===== config.mk =====
export PLATFORM = asap7
export DESIGN_NAME = std_sram_singleport_arb2
export DESIGN_NICKNAME = d
export VERILOG_FILES = /design/src/rtl/std_sram_singleport_arb2.sv
export SDC_FILE = /design/constraint.sdc
export NUM_CORES = 1
export LEC_CHECK = 0
export ABC_AREA = 1
export BUFFER_PORTS_ARGS = -buffer_cell BUFx3_ASAP7_75t_R
export CORE_AREA = 3 3 8.5 8.7
export CORNER = TC
export CTS_BUF_LIST = BUFx4_ASAP7_75t_R BUFx8_ASAP7_75t_R
export CTS_CLUSTER_SIZE = 14
export DETAILED_ROUTE_END_ITERATION = 6
export DIE_AREA = 0 0 11.5 11.7
export PLACE_DENSITY = 0.83
export SYNTH_ARGS = -nofsm -noshare
export SYNTH_HDL_FRONTEND = slang
export SYNTH_SLANG_ARGS = --single-unit

===== constraint.sdc =====
# times in ps, capacitances in fF
create_clock -name clk -period 315 [get_ports clk]
set_clock_uncertainty 20 [all_clocks]
set_input_delay 63 -clock clk [delete_from_list [all_inputs] [get_ports clk]]
set_output_delay 63 -clock clk [all_outputs]
set_load 2 [all_outputs]

===== src/rtl/std_sram_singleport_arb2.sv =====
// Two-port arbiter in front of a single-port SRAM, with optional
// zero-fill of the whole array after reset.
//
// Ports:
//   clk, reset        : single clock, asynchronous active-high reset
//   pN_req_valid/ready: request handshake per port (N = 0, 1)
//   pN_req_we/addr/wdata : request payload, held stable until ready
//   pN_rsp_valid/rdata: read response, one cycle after the read grant
//   sram_en/we/addr/din : SRAM access, driven in the grant cycle
//   sram_dout         : SRAM read data, one cycle after a read access
//   init_done         : high once the array is usable (state RUN)
module std_sram_singleport_arb2 #(
  parameter int ADDR_WIDTH    = 4,
  parameter int DATA_WIDTH    = 8,
  parameter int INIT_ON_RESET = 1
) (
  input  logic                  clk,
  input  logic                  reset,
  input  logic                  p0_req_valid,
  output logic                  p0_req_ready,
  input  logic                  p0_req_we,
  input  logic [ADDR_WIDTH-1:0] p0_req_addr,
  input  logic [DATA_WIDTH-1:0] p0_req_wdata,
  output logic                  p0_rsp_valid,
  output logic [DATA_WIDTH-1:0] p0_rsp_rdata,
  input  logic                  p1_req_valid,
  output logic                  p1_req_ready,
  input  logic                  p1_req_we,
  input  logic [ADDR_WIDTH-1:0] p1_req_addr,
  input  logic [DATA_WIDTH-1:0] p1_req_wdata,
  output logic                  p1_rsp_valid,
  output logic [DATA_WIDTH-1:0] p1_rsp_rdata,
  output logic                  sram_en,
  output logic                  sram_we,
  output logic [ADDR_WIDTH-1:0] sram_addr,
  output logic [DATA_WIDTH-1:0] sram_din,
  input  logic [DATA_WIDTH-1:0] sram_dout,
  output logic                  init_done
);

  typedef enum logic {
    ST_INIT,
    ST_RUN
  } state_e;

  localparam logic [ADDR_WIDTH-1:0] CNT_MAX = '1;
  localparam state_e RST_STATE =
    (INIT_ON_RESET != 0) ? ST_INIT : ST_RUN;

  state_e                state_q;
  logic [ADDR_WIDTH-1:0] cnt_q;
  logic                  init_done_q;
  // last_q: 1 = port 1 was granted most recently
  logic                  last_q, last_d;
  logic                  rsp_vld_q, rsp_vld_d;
  logic                  rsp_tag_q, rsp_tag_d;

  logic run;
  logic gnt0, gnt1;

  // Gating with reset keeps every strobe low while reset is held,
  // even though the state register already sits in INIT.
  assign run = (state_q == ST_RUN) && !reset;

  // Ready depends only on the valids and the pointer, never on
  // the payload of the same port.
  assign gnt0 = run & p0_req_valid & (~p1_req_valid | last_q);
  assign gnt1 = run & p1_req_valid & (~p0_req_valid | ~last_q);

  assign p0_req_ready = gnt0;
  assign p1_req_ready = gnt1;

  always_comb begin
    sram_en   = 1'b0;
    sram_we   = 1'b0;
    sram_addr = '0;
    sram_din  = '0;
    if (!reset && state_q == ST_INIT) begin
      sram_en   = 1'b1;
      sram_we   = 1'b1;
      sram_addr = cnt_q;
    end else if (gnt0) begin
      sram_en   = 1'b1;
      sram_we   = p0_req_we;
      sram_addr = p0_req_addr;
      sram_din  = p0_req_wdata;
    end else if (gnt1) begin
      sram_en   = 1'b1;
      sram_we   = p1_req_we;
      sram_addr = p1_req_addr;
      sram_din  = p1_req_wdata;
    end
  end

  always_comb begin
    last_d    = last_q;
    rsp_vld_d = (gnt0 & ~p0_req_we) | (gnt1 & ~p1_req_we);
    rsp_tag_d = gnt1;
    if (gnt0 | gnt1) begin
      last_d = gnt1;
    end
  end

  always_ff @(posedge clk or posedge reset) begin
    if (reset) begin
      state_q     <= RST_STATE;
      cnt_q       <= '0;
      init_done_q <= (INIT_ON_RESET == 0);
      last_q      <= 1'b1;
      rsp_vld_q   <= 1'b0;
      rsp_tag_q   <= 1'b0;
    end else begin
      last_q    <= last_d;
      rsp_vld_q <= rsp_vld_d;
      rsp_tag_q <= rsp_tag_d;
      unique case (state_q)
        ST_INIT: begin
          // Counter stops at the top; leaving INIT ends the fill.
          if (cnt_q == CNT_MAX) begin
            state_q     <= ST_RUN;
            init_done_q <= 1'b1;
          end else begin
            cnt_q <= cnt_q + ADDR_WIDTH'(1);
          end
        end
        ST_RUN: begin
          init_done_q <= 1'b1;
        end
        default: begin
          state_q <= RST_STATE;
        end
      endcase
    end
  end

  assign init_done    = init_done_q;
  assign p0_rsp_valid = rsp_vld_q & ~rsp_tag_q;
  assign p1_rsp_valid = rsp_vld_q & rsp_tag_q;
  assign p0_rsp_rdata = sram_dout;
  assign p1_rsp_rdata = sram_dout;

endmodule


==> results of run 1 <==
[metrics by stage]
| step | instance area [µm²] | hold WS (ps) | total power, µW |
|---|---|---|---|
| global route | 18.9 | 3.83 | 117 |
| floorplan | 13.2 | 33.9 | 57.9 |
| finish | 18.9 | 4.76 | 113 |
| CTS | 18.6 | 4.22 | 112 |
| global placement | 17.4 | 36.1 | 73.1 |
| detailed placement | 17.4 | 36.5 | 73.8 |
[cell families (layout without fill, tap and decap cells)]
family | count (synthesis) | in the layout
AO/OA/AOI/OAI | 19 | 19
XOR/XNOR | 1 | 1
buffers and inverters | 40 | 85
flip-flops | 9 | 9
other | 1 | 9
AND/OR/NAND/NOR | 42 | 43
[sequential cells by signal (all words and copies together), names as in the netlist]
register	count
last_q	1
cnt_q	4
rsp_tag_q	1
rsp_vld_q	1
init_done	1
state_q	1
[path summary, 6_finish.rpt]
check,startpoint,endpoint,slack [ps],cells after the start
min in group asynchronous,reset,cnt_q[1]$_DFFE_PP0P_,7,2
max reg2reg,state_q$_DFF_PP0_,rsp_vld_q$_DFF_PP0_,88,7
min reg2reg,init_done$_DFFE_PP0P_,init_done$_DFFE_PP0P_,36,1
max in group asynchronous,reset,last_q$_DFFE_PP1P_,201,3
min,p1_req_we,rsp_vld_q$_DFF_PP0_,5,2
max,state_q$_DFF_PP0_,sram_en,-13,5
[power groups by stage]
| stage | Combinational [µW] | Clock, µW | Sequential (µW) |
|---|---|---|---|
| 6_report | 47.6 | 35.1 | 30.3 |
| 5_1_grt | 49.8 | 36.9 | 30.3 |
| 2_1_floorplan | 26.9 | 0 | 31.0 |
| 3_3_place_gp | 42.0 | 0 | 31.1 |
| 4_1_cts | 46.4 | 35.0 | 30.3 |
| 3_5_place_dp | 42.6 | 0 | 31.1 |
[worst max-delay path: cells and delay by family, from the launching register on]
family                 cells  cell delay [ps]
buffers and inverters      1               21
flip-flops                 1               68
AND/OR/NAND/NOR            4              107
[layer usage]
metal / vias to the layer above / routed length, µm
M7: - / 0
M6: 0 / 0
M5: 3 / 75
M4: 57 / 64
M3: 91 / 163
M2: 507 / 91
M1: 417 / -
[final cells by class]
type                    count  area, µm²
flip-flops and latches      9       3.41
repair buffers             58       5.37
inverters                  22       1.06
repair inverters            1     0.0729
tie cells                   9      0.394
well taps                  40       1.17
fillers                   148       10.6
clock buffers               4      0.408
multi-input cells          63       7.00
[timing repair]
| action | CTS | global route |
|---|---|---|
| pin swaps | 6 | 12 |
| setup buffers | 6 | 0 |
| resized for setup | 3 | 4 |
| gates cloned | 2 | 0 |
| setup endpoints to repair | 14 | 16 |
| hold endpoints to repair | 0 | 0 |
[cell usage in the layout, fill, tap and decap left out]
master	netlist	layout
OAI21x1	12	12
BUFx6f	1	2
INVx3	1	2
AND3x1	3	3
INVx2	0	1
TIEHIx1	1	9
AOI21x1	6	6
INVx5	1	1
NAND2x1	15	12
NAND2x2	9	12
DFFASRHQNx1	9	9
BUFx3	0	55
XOR2x2	1	1
NOR2x2	3	3
BUFx4	0	4
AND2x2	3	3
BUFx12f	1	1
OA21x2	1	1
NOR2x1	8	9
INVx1	20	19
OR3x1	1	1
==> impl_metrics.json, run 1 <==
{
  "setup_slack_ps": -13.4,
  "synth_comb_area_leader": "simple AND/OR/NAND/NOR gates",
  "synth_adder_area_share_pct": 0,
  "routed_wl_um": 394,
  "clock_path_buffers": 2,
  "relSlewSlack_pct": 81.8,
  "yosysWarnings": 1,
  "synth_xor_area_share_pct": 1.25,
  "cts_tree": "built",
  "p_leak_uw": 0.0181,
  "rsz0062_at_grt": "yes",
  "remaining_drc_errors": 0,
  "setup_viol_count_final": 15,
  "synth_top_cell_by_area": "DFFASRHQNx1",
  "hp-class": "in -> reg",
  "clock_sinks": 9,
  "num_vias": 1075,
  "yosys-top-cells-count": "INVx1, BUFx2, NAND2x1",
  "ys_ff_latch": 9,
  "holdBufCountCts": 0,
  "clk_pin_slew_ps": 15,
  "post-place-ws_ps": 23.0,
  "syn_inst": 112,
  "max_stage_delay_ps": 68,
  "first_pass_iters": 2,
  "rows": 20,
  "p_switching_uw": 37.2,
  "start_util_pct": 43.5,
  "core_um2": 29.5,
  "dominantRegCellSynth": "DFFASRHQNx1",
  "grt_pass1_vias": 1072,
  "first_iter_violations": 6,
  "seq_power_share_pct": 26.8,
  "tightest_slew_ps": 58.3,
  "synth_area_leaders": "DFFASRHQNx1, OAI21x1, NAND2x1, NAND2x2, BUFx2",
  "crit_path_start_kind": "register",
  "place_inst": 194,
  "global_route.usage.m2_pct": 4.76,
  "fin_util_pct": 64.1,
  "gr-usage-m3_pct": 6.25,
  "outcome": "finished, violations left",
  "grt_pass1_wl_um": 580,
  "portBuffers": 48,
  "postRouteAntennaNets": 0,
  "violations": "negative setup slack",
  "routed_via_density": 5.22,
  "synth.most_common_cell": "INVx1",
  "synth_top_area_share_pct": 26.6,
  "io_pins": 73,
  "drive_gt1_share_pct": 51.8,
  "p_per_area_mw_per_mm2": 5980,
  "avgSynthCellArea_um2": 0.114,
  "design.die.area_um2": 135,
  "peakVddDrop_uv": 4210,
  "cap_viol_max_count": 0,
  "worst_path_max_delay_cell": "DFFASRHQNx1",
  "m4_usage_pct": 2.65,
  "syn_area_um2": 12.8,
  "combinationalPowerShare_pct": 42.1,
  "grt_usage_pct": 3.55,
  "hold_viol": 0,
  "swShare_pct": 32.9,
  "synth.distinct_cells": 19,
  "stdcell_count": 206,
  "post-route-period-util_pct": 104,
  "cts-root-buf": "BUFx4",
  "worstSetupPathType": "reg -> out",
  "antenna-diode-count": 0,
  "dp_hpwl_um": 343,
  "worstPathArrival_ps": 245,
  "synthSimpleGateAreaFrac_pct": 34.1,
  "async_reset_ff_share_pct": 100,
  "synth_compound_area_share_pct": 17.2,
  "fmaxAchievable_mhz": 3050,
  "final.min_clock_period_ps": 328,
  "critPathCaptureType": "primary output",
  "maxSlewViolCount": 0,
  "wl_per_cell_um": 1.91,
  "place_congestion": 0.475,
  "clk-insertion-delay-late_ps": 47,
  "nNetsFinal": 205,
  "overflow": 0,
  "path_cells": "NOR2x2, NAND2x2, NOR2x1, OR3x1, BUFx3",
  "die_w_um": 11.5,
  "cp_max_fo": 4,
  "internal_power_uw": 75.7,
  "cts_buffers": 3,
  "grt.busiest_layer": "M3",
  "fin_setup_tns_ps": -150,
  "clock_power_share_pct": 31.1,
  "synthToLayoutAreaGrowth_pct": 47.3,
  "ys_seq_area_share_pct": 26.6,
  "chipHeight_um": 11.7,
  "grt_max_degree": 9,
  "cp_data_required_time_ps": 232,
  "htreeDepth": 1
}
Power figures use the tool's default switching activity.
==> inputs of run 2 (changes only) <==
--- a/config.mk
+++ b/config.mk
@@ -7,13 +7,13 @@
 export LEC_CHECK = 0
 export ABC_AREA = 1
 export BUFFER_PORTS_ARGS = -buffer_cell BUFx3_ASAP7_75t_R
-export CORE_AREA = 3 3 8.5 8.7
+export CORE_AREA = 3 3 9.2 8.2
 export CORNER = TC
 export CTS_BUF_LIST = BUFx4_ASAP7_75t_R BUFx8_ASAP7_75t_R
 export CTS_CLUSTER_SIZE = 14
 export DETAILED_ROUTE_END_ITERATION = 6
-export DIE_AREA = 0 0 11.5 11.7
-export PLACE_DENSITY = 0.83
+export DIE_AREA = 0 0 12.2 11.2
+export PLACE_DENSITY = 0.81
 export SYNTH_ARGS = -nofsm -noshare
 export SYNTH_HDL_FRONTEND = slang
 export SYNTH_SLANG_ARGS = --single-unit
==> impl_metrics.json, run 2 (same netlist as run 1, synthesis figures left out) <==
{
  "outcome": "finished, violations left",
  "violations": "negative setup slack",
  "place_congestion": 0.473,
  "worstPathArrival_ps": 241,
  "first_pass_iters": 2,
  "cts-root-buf": "BUFx4",
  "holdBufCountCts": 0,
  "regMostFlops": "cnt_q",
  "first_iter_violations": 18,
  "cts_buffers": 3,
  "peakVddDrop_uv": 1870,
  "design.die.area_um2": 137,
  "final_cell_mix": "BUFx3, INVx1, NAND2x1",
  "num_vias": 1043,
  "post-route-period-util_pct": 103,
  "seq_power_share_pct": 26.8,
  "core_um2": 29.9,
  "tightest_slew_ps": 72.6,
  "hp-class": "in -> reg",
  "fmaxAchievable_mhz": 3080,
  "rsz0062_at_grt": "yes",
  "worst_path_max_delay_cell": "DFFASRHQNx1",
  "maxSlewViolCount": 0,
  "drive_gt1_share_pct": 51.2,
  "rows": 18,
  "setup_slack_ps": -9.27,
  "start_util_pct": 42.8,
  "final.min_clock_period_ps": 324,
  "postRouteAntennaNets": 0,
  "clk_pin_slew_ps": 14,
  "remaining_drc_errors": 0,
  "cp_max_fo": 8,
  "path_cells": "NOR2x2, INVx3, NOR2x2, BUFx6f, OR3x1, BUFx3",
  "die_w_um": 12.2,
  "io_pins": 73,
  "crit_start": "state_q$_DFF_PP0_",
  "largest_register_ffs": 4,
  "cp_common_cell": "NOR2x2",
  "cap_viol_max_count": 0,
  "worstSetupPathType": "reg -> out",
  "clock_sinks": 9,
  "nNetsFinal": 205,
  "relSlewSlack_pct": 77.3,
  "grt_usage_pct": 3.32,
  "hold_slack_ps": 4.97,
  "p_switching_uw": 36.2,
  "clock_path_buffers": 2,
  "routed_wl_um": 377,
  "htreeDepth": 1,
  "crit_path_start_kind": "register",
  "hold_viol": 0,
  "wl_per_cell_um": 1.87,
  "hold_start": "p1_req_we",
  "final_cell_area_um2": 18.9,
  "swShare_pct": 32.0,
  "drt-m2-wl_um": 93,
  "grt_max_degree": 11,
  "dp_hpwl_um": 334,
  "chipHeight_um": 11.2,
  "cts_tree": "built",
  "portBuffers": 48,
  "routed_via_density": 5.16,
  "grt_pass1_wl_um": 551,
  "setup_viol_count_final": 14,
  "critPathCaptureType": "primary output",
  "antenna-diode-count": 0,
  "m4_length_um": 47,
  "combinationalPowerShare_pct": 42.8,
  "overflow": 0,
  "p_per_area_mw_per_mm2": 5990,
  "cp_data_required_time_ps": 232,
  "grt_pass1_vias": 1073,
  "clock_power_share_pct": 30.4,
  "internal_power_uw": 76.8,
  "synthToLayoutAreaGrowth_pct": 47.2,
  "reg2reg_from": "state_q$_DFF_PP0_",
  "final_common_cell": "BUFx3",
  "fin_setup_tns_ps": -102,
  "max_stage_delay_ps": 67,
  "clk-insertion-delay-late_ps": 47,
  "p_leak_uw": 0.0184,
  "route.m3.wl_um": 160,
  "placed_area_um2": 17.2
}
run 2: cell count changes in the layout (fill, tap and decap cells not counted), sizes merged:
cell,before,now
BUF,62,64
INV,23,22
NOR2,12,11
run 2: worst paths after layout:
path | cells past startpoint | to | slack (ps)
worst max-delay path | 6 | sram_en | -9
worst min-delay path | 2 | rsp_vld_q$_DFF_PP0_ | 5
worst max register to register | 7 | rsp_vld_q$_DFF_PP0_ | 92
worst min register to register | 1 | init_done$_DFFE_PP0P_ | 37
max in group asynchronous | 3 | rsp_tag_q$_DFF_PP0_ | 201
min in group asynchronous | 2 | init_done$_DFFE_PP0P_ | 14
run 2: worst max-delay path, delay by kind of cell, from the launching register on:
family	cells	cell delay, ps
simple gates	3	69
flops	1	67
buf+inv	3	57
run 2: layout make-up:
type                    count  area, µm²
clock buffers               4      0.408
fillers                   156       11.1
inverters                  22       1.09
multi-input cells          62       6.85
flip-flops and latches      9       3.41
well taps                  36       1.05
tie cells                   9      0.394
repair buffers             60       5.66
run 2: power groups by stage:
stage	logic, µW	registers [µW]	clock network, µW
after floorplan	26.9	31.0	0
after global placement	41.7	31.0	0
after detailed placement	42.2	31.1	0
after CTS	47.2	30.2	34.7
after global routing	50.7	30.3	35.9
final	48.3	30.3	34.3
run 2: per-layer routing:
metal,global-route usage [%],part of all wire [%]
M4,2.29,12
M3,5.96,42
M5,4.10,20
M2,4.39,25
M7,0,0
M6,0.0438,0
run 2: repair_timing:
item / 4_1_cts / 5_1_grt
pin swaps: 2 / 3
cloned: 0 / 0
setup buffers: 6 / 2
gates resized for setup: 6 / 5
endpoints found under the setup margin: 14 / 15
run 2: through the flow:
stage	setup WS [ps]	utilization (%)	power [µW]	instances
2_1_floorplan	48.7	-	57.9	120
3_3_place_gp	26.3	57.7	72.7	190
3_5_place_dp	24.2	57.7	73.3	190
4_1_cts	-9.86	61.7	112	200
5_1_grt	-16.5	63.1	117	202
6_report	-9.27	63.1	113	202
